File: src/rtl/mux_pkg.sv
// Shared definitions for the N-to-1 stream multiplexer: the selection
// policy enumeration and the select-width helper.
package mux_pkg;

    // Selection policy: SEL follows the external select, RR rotates fairly.
    typedef enum logic [0:0] {
        SEL = 1'b0,
        RR  = 1'b1
    } mux_mode_e;

    // Width of a channel index: clog2(n), never below one bit.
    function automatic int selw(input int n);
        return (n <= 2) ? 1 : $clog2(n);
    endfunction

endpackage

File: src/rtl/rr_arbiter.sv
// Round-robin arbiter. Searches req upward from ptr, wrapping N-1 -> 0,
// and grants the first requester. When advance is high and something was
// granted, ptr moves to one past the winner; otherwise ptr holds.
module rr_arbiter
    import mux_pkg::*;
#(
    parameter  int N    = 4,
    localparam int SELW = selw(N)
) (
    input  logic            clk,
    input  logic            reset_n,
    input  logic [N-1:0]    req,
    input  logic            advance,
    output logic [N-1:0]    grant,
    output logic [SELW-1:0] grant_idx
);

    logic [SELW-1:0] ptr;
    logic            found;

    // Two passes: first the channels at or above ptr, then the wrapped-around
    // channels below ptr. Only constant indices into req are used.
    always_comb begin
        grant     = '0;
        grant_idx = '0;
        found     = 1'b0;
        for (int i = 0; i < N; i++) begin
            if (!found && req[i] && (i >= int'(ptr))) begin
                found     = 1'b1;
                grant[i]  = 1'b1;
                grant_idx = SELW'(i);
            end
        end
        for (int i = 0; i < N; i++) begin
            if (!found && req[i]) begin
                found     = 1'b1;
                grant[i]  = 1'b1;
                grant_idx = SELW'(i);
            end
        end
    end

    // Pointer moves past the winner on a transfer so it has lowest priority next.
    always_ff @(posedge clk or negedge reset_n) begin
        if (!reset_n) begin
            ptr <= '0;
        end else if (advance && found) begin
            if (int'(grant_idx) == N - 1) begin
                ptr <= '0;
            end else begin
                ptr <= grant_idx + 1'b1;
            end
        end
    end

endmodule

File: src/rtl/mux_n_stream.sv
// N-to-1 stream multiplexer with a one-entry registered output stage.
//
// Handshake: a word moves across an interface on a rising edge where both
// valid and ready are high. A producer never retracts valid or changes data
// while waiting; out_data/out_chan stay frozen while out_valid && !out_ready.
// The output register accepts a new word whenever it is empty or being
// drained in the same cycle (load), which gives one word per cycle with no
// bubble. In SEL mode in_ready is offered to channel sel from load alone, so
// it never depends on that channel's own in_valid; a transfer happens when
// the channel also presents valid. In RR mode in_ready is the arbiter grant.
module mux_n_stream
    import mux_pkg::*;
#(
    parameter  int        WIDTH = 32,
    parameter  int        N     = 4,
    parameter  mux_mode_e MODE  = SEL,
    localparam int        SELW  = selw(N)
) (
    input  logic               clk,
    input  logic               reset_n,
    input  logic [SELW-1:0]    sel,
    input  logic [N-1:0]       in_valid,
    output logic [N-1:0]       in_ready,
    input  logic [N*WIDTH-1:0] in_data,
    output logic               out_valid,
    input  logic               out_ready,
    output logic [WIDTH-1:0]   out_data,
    output logic [SELW-1:0]    out_chan
);

    logic             load;
    logic [N-1:0]     sel_ready;
    logic [N-1:0]     rr_req;
    logic [N-1:0]     rr_grant;
    logic [SELW-1:0]  rr_idx;
    logic             rr_advance;
    logic [N-1:0]     grant;
    logic [SELW-1:0]  grant_idx;
    logic [WIDTH-1:0] grant_data;

    // Output register can take a word when empty or draining; never in reset.
    assign load = reset_n && (!out_valid || out_ready);

    // Decode sel to a one-hot; out-of-range values decode to nothing.
    always_comb begin
        sel_ready = '0;
        for (int i = 0; i < N; i++) begin
            if (int'(sel) == i) begin
                sel_ready[i] = 1'b1;
            end
        end
    end

    // The arbiter only sees requests in RR mode and only when a load is possible.
    assign rr_req     = ((MODE == RR) && load) ? in_valid : '0;
    assign rr_advance = (MODE == RR) && load;

    rr_arbiter #(
        .N (N)
    ) u_rr_arbiter (
        .clk       (clk),
        .reset_n   (reset_n),
        .req       (rr_req),
        .advance   (rr_advance),
        .grant     (rr_grant),
        .grant_idx (rr_idx)
    );

    // Per-mode ready offer, resulting one-hot transfer and its channel index.
    always_comb begin
        if (MODE == RR) begin
            in_ready  = rr_grant;
            grant     = rr_grant;
            grant_idx = rr_idx;
        end else begin
            in_ready  = load ? sel_ready : '0;
            grant     = in_ready & in_valid;
            grant_idx = sel;
        end
    end

    // Pick the granted channel's word out of the packed input bus.
    always_comb begin
        grant_data = '0;
        for (int i = 0; i < N; i++) begin
            if (grant[i]) begin
                grant_data = grant_data | in_data[i*WIDTH +: WIDTH];
            end
        end
    end

    // Output stage: replace on transfer, empty on drain, otherwise hold.
    always_ff @(posedge clk or negedge reset_n) begin
        if (!reset_n) begin
            out_valid <= 1'b0;
            out_data  <= '0;
            out_chan  <= '0;
        end else if (|grant) begin
            out_valid <= 1'b1;
            out_data  <= grant_data;
            out_chan  <= grant_idx;
        end else if (out_ready) begin
            out_valid <= 1'b0;
        end
    end

endmodule

File: config.mk
export PLATFORM = asap7
export DESIGN_NAME = mux_n_stream
export DESIGN_NICKNAME = d
export VERILOG_FILES = /design/src/rtl/mux_pkg.sv /design/src/rtl/rr_arbiter.sv /design/src/rtl/mux_n_stream.sv
export SDC_FILE = /design/constraint.sdc
export NUM_CORES = 1
export LEC_CHECK = 0
export ABC_AREA = 1
export BUFFER_PORTS_ARGS = -buffer_cell BUFx3_ASAP7_75t_R
export CORE_MARGIN = 0.75
export CORE_UTILIZATION = 45
export CORNER = TC
export CTS_CLUSTER_DIAMETER = 30
export CTS_CLUSTER_SIZE = 10
export DETAILED_ROUTE_END_ITERATION = 6
export PLACE_DENSITY = 0.79
export SYNTH_ARGS = -nofsm -noshare
export SYNTH_HDL_FRONTEND = slang
export SYNTH_SLANG_ARGS = --single-unit
export TNS_END_PERCENT = 1
File: constraint.sdc
# times in ps, capacitances in fF
create_clock -name clk -period 270 [get_ports clk]
set_clock_uncertainty 10 [all_clocks]
set_input_delay 40.5 -clock clk [delete_from_list [all_inputs] [get_ports clk]]
set_output_delay 40.5 -clock clk [all_outputs]
set_load 1 [all_outputs]
After elaboration in Yosys (flattened, before gate mapping) --
Cells that the tools add are included.
Storage, ports and cells: register bits 35, input bits 137, logic and storage cells 27
Operators by class: eq/ne operators 3, multiplexer cells 11, bitwise logic cells 4, reduce and logical (&&, ||, !) cells 6
Operator list (number):
- $mux 32 | 4
- $or 32x32->32 | 3
- $mux 1 | 6
- $and 4x4->4 | 1
- $eq 2x2->1 const B | 2
- $mux 4 | 1
- $reduce_or 4->1 | 1
- $eq 2x1->1 const B | 1
- $logic_not 2->1 | 1
- $reduce_bool 2->1 | 1
- $logic_and 1x1->1 | 1
- $logic_not 1->1 | 1
- $logic_or 1x1->1 | 1

Longest topological paths before layout --
Gate-level depths: netlist of run 1.
depth after elaboration 12, mapped depth 8, mapped depth without buffers 7

Worst setup path after synthesis of run 1 --
OpenSTA, ideal clock, no wires.
path kind register -> register, from register out_valid, to register out_data[10], arrival 238.9 ps, required time 237.1 ps, path slack -1.8 ps, cell stages (with the launch flop) 8, buffers on the path 2, cell sequence DFFASRHQNx1 -> OAI21x1 -> BUFx6f -> NOR3x2 -> NOR2x2 -> BUFx3 -> NAND3x1 -> NAND2x1
Between the ends: word-level cells in the longest chain between the ends 12
RTL lines:
- start, declared | RTL line mux_n_stream.sv:25 | output logic out_valid,
- start signal, assigned | RTL line mux_n_stream.sv:95 | out_valid <= 1'b0;
- start signal, assigned | RTL line mux_n_stream.sv:99 | out_valid <= 1'b1;
- start signal, assigned | RTL line mux_n_stream.sv:103 | out_valid <= 1'b0;
- $logic_not 1->1 (*) | RTL line mux_n_stream.sv:42 | assign load = reset_n && (!out_valid || out_ready);
- $logic_or 1x1->1 (*) | RTL line mux_n_stream.sv:42
- $logic_and 1x1->1 (*) | RTL line mux_n_stream.sv:42
- $mux 4 (*) | RTL line mux_n_stream.sv:76 | in_ready = load ? sel_ready : '0;
- $and 4x4->4 (*) | RTL line mux_n_stream.sv:77 | grant = in_ready & in_valid;
- $mux 32 | RTL line mux_n_stream.sv:86 | if (grant[i]) begin
- $or 32x32->32 | RTL line mux_n_stream.sv:87 | grant_data = grant_data | in_data[i*WIDTH +: WIDTH];
- $mux 32 | RTL line mux_n_stream.sv:86
- $or 32x32->32 | RTL line mux_n_stream.sv:87
- $mux 32 | RTL line mux_n_stream.sv:86
- $or 32x32->32 | RTL line mux_n_stream.sv:87
- $mux 32 | RTL line mux_n_stream.sv:86
- end signal, assigned | RTL line mux_n_stream.sv:100 | out_data <= grant_data;
- end, declared | RTL line mux_n_stream.sv:27 | output logic [WIDTH-1:0] out_data,
Mark *: on every way between the ends. The rest lies on a longest branch, timed or not. A chain may end at the register's enable or synchronous reset.

Worst setup path after layout of run 1 --
from register out_valid, to register out_data[6]
Same word-level chain as after synthesis.

==> metrics.cfg, run 1 <==
[logic_synthesis]
yosys.cell_types.count = 16
ys.warnings.count = 1
synth_area_per_cell_sq_um = 0.122
synthCells = 411
synth_top_area_cell = NAND2x1
synth_area_leaders = NAND2x1 34%, DFFASRHQNx1 27%, NAND3x1 21%, NOR2x1 6.3%, INVx1 3.8%
synth_top_area_share_pct = 34.5
yosys_register_bits = 35
ys_seq_area_share_pct = 26.5
syn_area_sq_um = 50.0

[sta]
fin_crit_sh_pct = 102
hold_violations = 0
tightest_slew_ps = 109
min_period_ps = 275
fin_ws_ps = -4.55
setup-tns-final_ps = -19.9
max_slew_margin_pct = 65.8
clock.fmax_ghz = 3.64
rsz0062_at_grt = yes
hold_slack_ps = 2.88
drv_slew = 0
setup_viol = 11

[placement]
io_buffer_count = 175
dp_worst_setup_slack_ps = 9.11
post-dp-hpwl_um = 962
place_congestion = 0.562

[hold_path]
hold_class = in2async

[flow_run]
drv_cap = 0

[floorplan]
ios = 176
die_w_um = 12.0
die_area_sq_um = 145
rows = 38
start_util_pct = 46.3
die_h_um = 12.0
core-area_sq_um = 108

[drt]
route.detailed.drc = 0
first_pass_iters = 3
drtIter0Drc = 54
vias = 4058
via_per_inst = 5.78
antenna_left = 0
routed_wl_um = 1200
wl_per_cell_um = 1.70

[global_routing]
grt_first_pass_wirelength_um = 1950
grt_overflow = 0
grt_max_degree = 36
grt_pass1_vias = 4392
grt_usage_pct = 10.2

[clock_tree]
ctsLongestPathBuffers = 2
cts.clk_slew.worst_paths_ps = 34
insertion_delay_ps = 52
cts-root-buf = BUFx2
htreeDepth = 2
numClockSinks = 35
cts_buffers = 5
cts_tree = built

[worst_setup_path]
path_max_fanout = 18
cp.arrival_ps = 299
crit_type = reg2reg
ff2ff_setup_slack_ps = -5
slowest_stage = DFFASRHQNx1
critPathRequiredTime_ps = 295
end_kind = flop
crit_chain = OAI21x1 > BUFx6f > BUFx12f > NOR3x2 > NOR2x2 > BUFx10 > NAND3x1 > NAND2x1
cp-start-kind = flop
max_stage_delay_ps = 69

[run_status]
violations = negative setup slack
outcome = finished with violations

[pwr]
p_per_area_nw_per_um2 = 8320
p_leak_nw = 60.3
peakVddDrop_v = 0.00346

[final_layout]
final-seq-area_sq_um = 13.3
multi_input_area_sq_um = 32.8
insertedDiodeCount = 0
nFillCells = 610
fin_nets = 762
area.growth.synth_to_final_pct = 43.0
drive_gt1_share_pct = 34.2

==> where the power goes <==
part           switching (mW)  internal, mW  leakage [nW]
registers              0.0117         0.183          5.97
logic                   0.145         0.156          53.5
clock network          0.0510        0.0471         0.887
total                   0.208         0.387          60.3
==> per-layer routing <==
| metal | global-route usage (%) | wire length, um | vias up |
|---|---|---|---|
| M1 | - | - | 1628 |
| M2 | 19.7 | 392 | 2065 |
| M6 | 0 | 0 | 0 |
| M4 | 3.56 | 118 | 106 |
| M5 | 4.50 | 92 | 0 |
| M7 | 0 | 0 | - |
| M3 | 22.0 | 593 | 259 |
==> cells in the final DEF (no fill, tap or decap) <==
| cell type | netlist | final |
|---|---|---|
| NOR3x1 | 1 | 1 |
| NOR3x2 | 3 | 3 |
| NOR2x1 | 36 | 36 |
| INVx1 | 43 | 41 |
| BUFx3 | 5 | 179 |
| NAND3x1 | 65 | 65 |
| BUFx24 | 0 | 1 |
| NAND2x2 | 0 | 2 |
| TIEHIx1 | 1 | 35 |
| DFFASRHQNx1 | 35 | 35 |
| BUFx2 | 12 | 7 |
| INVx2 | 0 | 2 |
| BUFx10 | 0 | 2 |
| AO21x1 | 1 | 1 |
| NOR2x2 | 3 | 3 |
| OR3x1 | 1 | 1 |
| BUFx12f | 0 | 4 |
| NAND2x1 | 197 | 195 |
| OAI21x1 | 2 | 2 |
| BUFx8 | 0 | 2 |
| BUFx6f | 3 | 9 |
==> registers in the layout (all words and copies together), names as in the netlist <==
signal     flops
out_chan       2
out_data      32
out_valid      1
==> synthesized netlist by cell type (all sizes together) <==
master,number
AO21,1
BUF,23
DFFASRHQN,35
INV,43
NAND2,197
NAND3,65
NOR2,39
NOR3,4
OAI21,2
OR3,1
TIEHI,1
==> layout make-up <==
type                       instances  share of cell area (%)
multi-input combinational        309                    45.9
tie                               35                    2.14
sequential                        35                    18.6
tap                               76                    3.10
clock buffer                       8                    1.10
inverter                          43                    2.67
timing repair buffer             196                    26.5
==> through the flow <==
stage                     instance area, sq um  util (%)  cells  power [mW]
after floorplan                           51.5         -    445       0.360
after global placement                    69.5      64.3    691       0.493
after detailed placement                  69.5      64.3    691       0.496
after CTS                                 71.0      65.7    702       0.597
after global routing                      71.5      66.1    702       0.617
final                                     71.5      66.1    702       0.595
==> worst max-delay path, delay by kind of cell, from the launching register on <==
| family | cells | cell delay (ps) |
|---|---|---|
| and+or+nand+nor | 4 | 71 |
| AOI/OAI and AO/OA | 1 | 19 |
| DFF | 1 | 69 |
| buffers and inverters | 3 | 72 |
==> path summary, 6_finish.rpt <==
check	cells past startpoint	endpoint	startpoint
worst min-delay path	2	out_valid$_DFFE_PN0P_	reset_n
max in group asynchronous	2	out_data[24]$_DFFE_PN0P_	reset_n
min in group clk	5	out_data[11]$_DFFE_PN0P_	in_data[107]
worst max register to register	8	out_data[6]$_DFFE_PN0P_	out_valid$_DFFE_PN0P_
worst max-delay path	8	out_data[6]$_DFFE_PN0P_	out_valid$_DFFE_PN0P_
worst min register to register	3	out_data[4]$_DFFE_PN0P_	out_data[4]$_DFFE_PN0P_
==> logic make-up (layout without fill, tap and decap cells) <==
| kind of cell | count (synthesis) | after routing | share of synthesized area (%) |
|---|---|---|---|
| buf+inv | 66 | 247 | 7.96 |
| flops | 35 | 35 | 26.5 |
| simple gates | 306 | 306 | 64.8 |
| other cells | 1 | 35 | 0.0875 |
| compound gates | 3 | 3 | 0.642 |
==> timing repair <==
action | 4_1_cts | 5_1_grt
hold buffers | 1 | 0
pin swaps | 1 | 1
setup endpoints to repair | 1 | 32
hold endpoints to repair | 1 | 0
gates resized for setup | 8 | 8
gates cloned | 0 | 0
setup buffers | 2 | 0
Note: power is estimated with default switching activity, not from simulation.
==> inputs of run 2 (changes only) <==
Settings changed: RECOVER_POWER set to 100.
==> run 2 against run 1 <==
The run still ends with negative setup slack unresolved. Cell count unchanged. Via count barely moved. Final area is 0.73% lower. Routed wire length is the same. Global-route usage unchanged. Sequential cell count did not move. Total power decreased by 2.7%. Critical endpoint unchanged. Die area unchanged. Maximum frequency is 0.13% lower. Register-to-register slack hardly changed. Sequential share of layout area up 0.14 points. Count of clock-buffer cells in the layout unchanged. Largest power group unchanged.
==> metrics.cfg, run 2 (synthesis gave the netlist of run 1 again) <==
[run_status]
outcome = finished with violations
violations = negative setup slack

[drt]
via_per_inst = 5.78  ; about the same
antenna_left = 0  ; unchanged
route.detailed.drc = 0  ; unchanged
vias = 4055  ; -0.074%
wl_per_cell_um = 1.70  ; unchanged
routed_wl_um = 1200  ; unchanged
drtIter0Drc = 56  ; +3.7%
first_pass_iters = 3  ; unchanged

[hold_path]
holdPathStages = 5
hold_class = in2reg

[worst_setup_path]
reg2regPathDepth = 8  ; unchanged
slowest_stage = DFFASRHQNx1
cp.arrival_ps = 300  ; about the same
crit_type = reg2reg
max_stage_delay_ps = 69  ; about the same
end_kind = flop
crit_chain = OAI21x1 > BUFx6f > BUFx12f > NOR3x2 > NOR2x2 > BUFx10 > NAND3x1 > NAND2x1
path_max_fanout = 18  ; unchanged
cp-start-kind = flop
critPathRequiredTime_ps = 295  ; about the same

[placement]
dp_cells = 691  ; unchanged
post-dp-hpwl_um = 962  ; unchanged
place_congestion = 0.562  ; unchanged
place_area_sq_um = 69.5  ; unchanged
io_buffer_count = 175  ; unchanged

[clock_tree]
insertion_delay_ps = 52  ; about the same
numClockSinks = 35  ; unchanged
cts_buffers = 5  ; unchanged
cts_tree = built
ctsLongestPathBuffers = 2  ; unchanged
cts.clk_slew.worst_paths_ps = 34  ; about the same
cts-root-buf = BUFx2
htreeDepth = 2  ; unchanged

[sta]
fin_ws_ps = -4.90  ; -0.353 ps
setup-tns-final_ps = -23.8  ; -3.94 ps
max_slew_margin_pct = 50.5  ; -15 points
clock.fmax_ghz = 3.64  ; -0.13%
hold_violations = 0  ; unchanged
min_period_ps = 275  ; +0.353 ps
setup_viol = 12  ; +1
fin_crit_sh_pct = 102  ; +0.13 points
rsz0062_at_grt = yes
hold_slack_ps = 7.37  ; +4.49 ps
tightest_slew_ps = 159  ; +49.3 ps
drv_slew = 0  ; unchanged

[final_layout]
layout.cells.most_common = NAND2x1
insertedDiodeCount = 0  ; unchanged
nFillCells = 628  ; +3.0%
largest_reg_flops = 32  ; unchanged
reg_top3 = out_data x32, out_chan x2, out_valid x1
final_core_util_pct = 65.7  ; -0.49 points
instances_no_fill = 702  ; unchanged
area.growth.synth_to_final_pct = 41.9
final_area_sq_um = 70.9  ; -0.73%
final_cell_mix = 195 x NAND2x1, 143 x BUFx3, 65 x NAND3x1
largest-register = out_data
fin_nets = 762  ; unchanged
drive_gt1_share_pct = 34.2  ; unchanged

[floorplan]
ios = 176  ; unchanged
die_w_um = 12.0  ; unchanged
die_h_um = 12.0  ; unchanged
core-area_sq_um = 108  ; unchanged
rows = 38  ; unchanged
die_area_sq_um = 145  ; unchanged
start_util_pct = 46.3  ; unchanged

[pwr]
p_per_area_nw_per_um2 = 8160  ; -2.0%
peakVddDrop_v = 0.00327  ; -5.4%
p_leak_nw = 59.0  ; -2.2%

[global_routing]
grt_first_pass_wirelength_um = 1950  ; unchanged
grt_usage_pct = 10.2  ; unchanged
grt_max_degree = 36  ; unchanged
grt_overflow = 0  ; unchanged
grt_pass1_vias = 4392  ; unchanged

[flow_run]
drv_cap = 0  ; unchanged

## run 2: changes by cell type in the layout (fill, tap and decap cells not counted)
cell	before	now
BUFx3	179	143
BUFx2	7	43
## run 2: final timing paths
| kind | from | to | slack [ps] |
|---|---|---|---|
| worst max-delay path | out_valid$_DFFE_PN0P_ | out_data[6]$_DFFE_PN0P_ | -5 |
| worst min-delay path | in_data[107] | out_data[11]$_DFFE_PN0P_ | 7 |
| worst max register to register | out_valid$_DFFE_PN0P_ | out_data[6]$_DFFE_PN0P_ | -5 |
| worst min register to register | out_data[4]$_DFFE_PN0P_ | out_data[4]$_DFFE_PN0P_ | 66 |
| max in group asynchronous | reset_n | out_data[0]$_DFFE_PN0P_ | 190 |
| min in group asynchronous | reset_n | out_valid$_DFFE_PN0P_ | 21 |
## run 2: critical path: cells and delay by family (launching register included)
family	cells	cell delay, ps
and+or+nand+nor	4	71
DFF	1	69
AOI/OAI and AO/OA	1	19
buffers and inverters	3	72
## run 2: cell type report
cell class | count | area, sq um | share of cell area [%]
flip-flops and latches | 35 | 13.3 | 18.7
well taps | 76 | 2.22 | 3.12
repair buffers | 196 | 18.4 | 26.0
multi-input cells | 309 | 32.8 | 46.2
clock buffers | 8 | 0.787 | 1.11
inverters | 43 | 1.91 | 2.69
tie cells | 35 | 1.53 | 2.16
## run 2: stage by stage
stage	setup WS [ps]	total power, mW
after global placement	15.7	0.493
after floorplan	2.64	0.360
after global routing	-10.2	0.601
after detailed placement	9.11	0.496
after CTS	0.743	0.597
final	-4.90	0.579
## run 2: what timing repair did
item	in CTS	in global routing
hold buffers	1	0
pin swaps	1	1
endpoints found under the hold margin	1	0
setup buffers	2	0
resized for setup	8	8
setup endpoints to repair	1	32
## run 2: power by group
group          switching (mW)  internal, mW
Combinational           0.144         0.142
Clock                  0.0506        0.0471
Sequential             0.0117         0.183
## run 2: routing by layer
layer  wire [um]  GRT usage, %
M2           393          19.7
M3           593          22.0
M4           116          3.56
M5            93          4.50
M6             0             0
M7             0             0
==> inputs of run 3 (changes only) <==
Settings changed: ABC_AREA 1 to not set, CORE_UTILIZATION 45 to 40, PLACE_DENSITY 0.79 to 0.76.
==> run 3 against run 2 <==
The run still ends with negative setup slack unresolved. Combinational power rose by 1%. Synthesized cell count shrank 36%. Register-to-register slack worse by 8 ps. Final area is 16% lower. Cell count is 21% lower. Die area is 10% lower. Clock power fell by 5.2%. Via count down 1.7%. Sequential share of layout area is 3.6 points higher. Total power increased by 1.9%. Core utilization is 3.8 points lower.
==> metrics.cfg, run 3 <==
[clock_tree]
insertion_delay_ps = 52  ; about the same
cts.clk_slew.worst_paths_ps = 33  ; about the same
htreeDepth = 2  ; unchanged
numClockSinks = 35  ; unchanged
ctsLongestPathBuffers = 2  ; unchanged
cts_buffers = 5  ; unchanged
cts-root-buf = BUFx2
cts_tree = built

[logic_synthesis]
synth_simple_gate_area_share_pct = 13.2  ; -52 points
synth_area_leaders = DFFASRHQNx1 34%, OA31x2 18%, AO22x1 11%, AO32x1 9.5%, OR5x1 9.5%
synthXorXnorAreaFrac_pct = 0  ; unchanged
synth_compound_area_share_pct = 40.4  ; +40 points
synth_top_area_share_pct = 33.8  ; -0.65 points
ys.warnings.count = 1  ; unchanged
syn_area_sq_um = 39.2  ; -22%
synth_common_cells = 40 x INVx1, 35 x DFFASRHQNx1
yosys.cell_types.count = 23  ; +7
ys_seq_area_share_pct = 33.8  ; +7.3 points
synth_ff_type = DFFASRHQNx1
synth_area_per_cell_sq_um = 0.150  ; +24%
synthArstFlopShare_pct = 100  ; unchanged
yosysMostFrequentCell = INVx1
yosys_register_bits = 35  ; unchanged
synthAdderAreaFrac_pct = 0  ; unchanged
synth_comb_area_leader = compound AO/OA/AOI/OAI gates
synthCells = 261  ; -36%
synth_top_area_cell = DFFASRHQNx1

[sta]
clock.fmax_ghz = 3.54  ; -2.7%
drv_slew = 0  ; unchanged
min_period_ps = 282  ; +7.55 ps
hold_violations = 0  ; unchanged
tightest_slew_ps = 63.9  ; -94.6 ps
hold_slack_ps = 1.86  ; -5.51 ps
fin_ws_ps = -12.5  ; -7.55 ps
max_slew_margin_pct = 80.0  ; +30 points
fin_crit_sh_pct = 105  ; +2.8 points
rsz0062_at_grt = yes
setup_viol = 34  ; +22

[floorplan]
die_area_sq_um = 130  ; -10%
rows = 36  ; -5.3%
ios = 176  ; unchanged
die_h_um = 11.4  ; -5.3%
die_w_um = 11.4  ; -5.3%
start_util_pct = 40.8  ; -5.4 points
core-area_sq_um = 96.1  ; -11%

[worst_setup_path]
r2r_start = out_valid$_DFFE_PN0P_
reg2regPathDepth = 7  ; -1
slowest_stage = DFFASRHQNx1
crit_top_cell = BUFx6f
r2r_end = out_data[22]$_DFFE_PN0P_
crit_type = reg2reg
critPathRequiredTime_ps = 295  ; about the same
cp.arrival_ps = 307  ; +8 ps
end_kind = flop
crit_chain = BUFx3 > OA21x2 > AND4x2 > BUFx6f > BUFx6f > AO32x1 > OA31x2
cp-start-kind = flop
max_stage_delay_ps = 64  ; -5 ps
ff2ff_setup_slack_ps = -12  ; -8 ps
path_max_fanout = 7  ; -11

[final_layout]
largest_reg_flops = 32  ; unchanged
insertedDiodeCount = 0  ; unchanged
drive_gt1_share_pct = 56.3  ; +22 points
layout.cells.most_common = BUFx3
largest-register = out_data
final_cell_mix = 154 x BUFx3, 48 x BUFx2, 40 x INVx1
area.growth.synth_to_final_pct = 51.6
fin_nets = 616  ; -19%
reg_top3 = out_data x32, out_chan x2, out_valid x1

[pwr]
power_mw = 0.590  ; +1.9%
p_per_area_nw_per_um2 = 9910  ; +22%
swShare_pct = 29.6  ; -6.0 points
p_leak_nw = 47.7  ; -19%
p_seq_share_pct = 35.1  ; +1.4 points
p_sw_mw = 0.175  ; -15%
peakVddDrop_v = 0.00319  ; -2.5%
intPower_mw = 0.415  ; +11%
clkPwrFrac_pct = 15.7  ; -1.2 points
comb_power_share_pct = 49.2  ; -0.2 points

[global_routing]
grt_overflow = 0  ; unchanged
grt_pass1_vias = 4021  ; -8.4%
grt_max_degree = 36  ; unchanged
grt_first_pass_wirelength_um = 1890  ; -3.0%
grt_usage_pct = 11.0  ; +0.79 points

[drt]
vias = 3987  ; -1.7%
routed_wl_um = 1210  ; +0.75%
wl_m3_um = 577  ; -2.7%
dr_wl_m4_um = 161  ; +39%
antenna_left = 0  ; unchanged
route.detailed.drc = 0  ; unchanged
wl_per_cell_um = 2.18  ; +28%
drtIter0Drc = 85  ; +52%
first_pass_iters = 2  ; -1
m2_length_um = 399  ; +1.5%
via_per_inst = 7.22  ; +25%

[hold_path]
hold_class = in2async

[placement]
io_buffer_count = 175  ; unchanged
place_congestion = 0.552  ; -1.9%
post-dp-hpwl_um = 851  ; -12%

[run_status]
violations = negative setup slack
outcome = finished with violations

[flow_run]
drv_cap = 0  ; unchanged

-- run 3: cells by family after synthesis --
| family | after synthesis |
|---|---|
| AND/OR/NAND/NOR | 46 |
| flip-flops | 35 |
| AO/OA/AOI/OAI | 104 |
| buffers and inverters | 75 |
| other | 1 |
-- run 3: area by class of cell --
class / instances / area, sq um
clock buffer: 8 / 0.714
fill: 497 / 36.6
sequential: 35 / 13.3
tie: 35 / 1.53
multi-input combinational: 150 / 21.2
tap: 72 / 2.10
timing repair buffer: 212 / 18.9
inverter: 40 / 1.75
-- run 3: how the worst max path moves through the flow --
stage | startpoint | to | slack, ps | depth (start not counted)
3_5_place_dp | out_valid$_DFFE_PN0P_ | out_data[27]$_DFFE_PN0P_ | -4 | 6
4_1_cts | out_valid$_DFFE_PN0P_ | out_data[22]$_DFFE_PN0P_ | -12 | 7
2_1_floorplan | out_valid$_DFFE_PN0P_ | out_data[0]$_DFFE_PN0P_ | -7 | 6
5_1_grt | out_valid$_DFFE_PN0P_ | out_data[22]$_DFFE_PN0P_ | -18 | 7
6_report | out_valid$_DFFE_PN0P_ | out_data[22]$_DFFE_PN0P_ | -12 | 7
3_3_place_gp | out_valid$_DFFE_PN0P_ | out_data[6]$_DFFE_PN0P_ | -2 | 6
-- run 3: stage by stage --
stage	setup slack, ps	cells	cell area (sq um)	utilization, %	TNS (ps)
5_1_grt	-17.5	552	59.5	61.9	-484
3_5_place_dp	-4.14	524	56.9	59.3	-58.3
2_1_floorplan	-7.15	295	40.9	-	-211
4_1_cts	-12.0	546	59.4	61.8	-281
3_3_place_gp	-1.88	524	56.9	59.3	-9.42
6_report	-12.5	552	59.5	61.9	-275
-- run 3: repair_timing --
item	in CTS	in global routing
gates resized for setup	25	2
endpoints found under the hold margin	15	1
gates cloned	8	0
setup buffers	4	5
hold buffers	3	1
pin swaps	17	4
setup endpoints to repair	34	36
-- run 3: per-layer routing --
layer / track usage [%] / vias to the layer above / share of wire [%]
M1: - / 1453 / -
M3: 22.6 / 358 / 48
M7: 0 / - / 0
M2: 22.7 / 2084 / 33
M6: 0 / 0 / 0
M5: 4.02 / 0 / 5.6
M4: 4.36 / 92 / 13
-- run 3: power groups by stage --
stage	logic [mW]	clock network (mW)	registers, mW
CTS	0.305	0.0920	0.207
global route	0.303	0.0974	0.209
detailed placement	0.297	0	0.211
finish	0.290	0.0927	0.207
floorplan	0.169	0	0.211
global placement	0.295	0	0.211
-- run 3: critical path, delay by kind of cell, from the launching register on --
kind	cells	cell delay (ps)
AO/OA/AOI/OAI	3	78
AND/OR/NAND/NOR	1	46
buffers and inverters	3	66
flip-flops	1	64
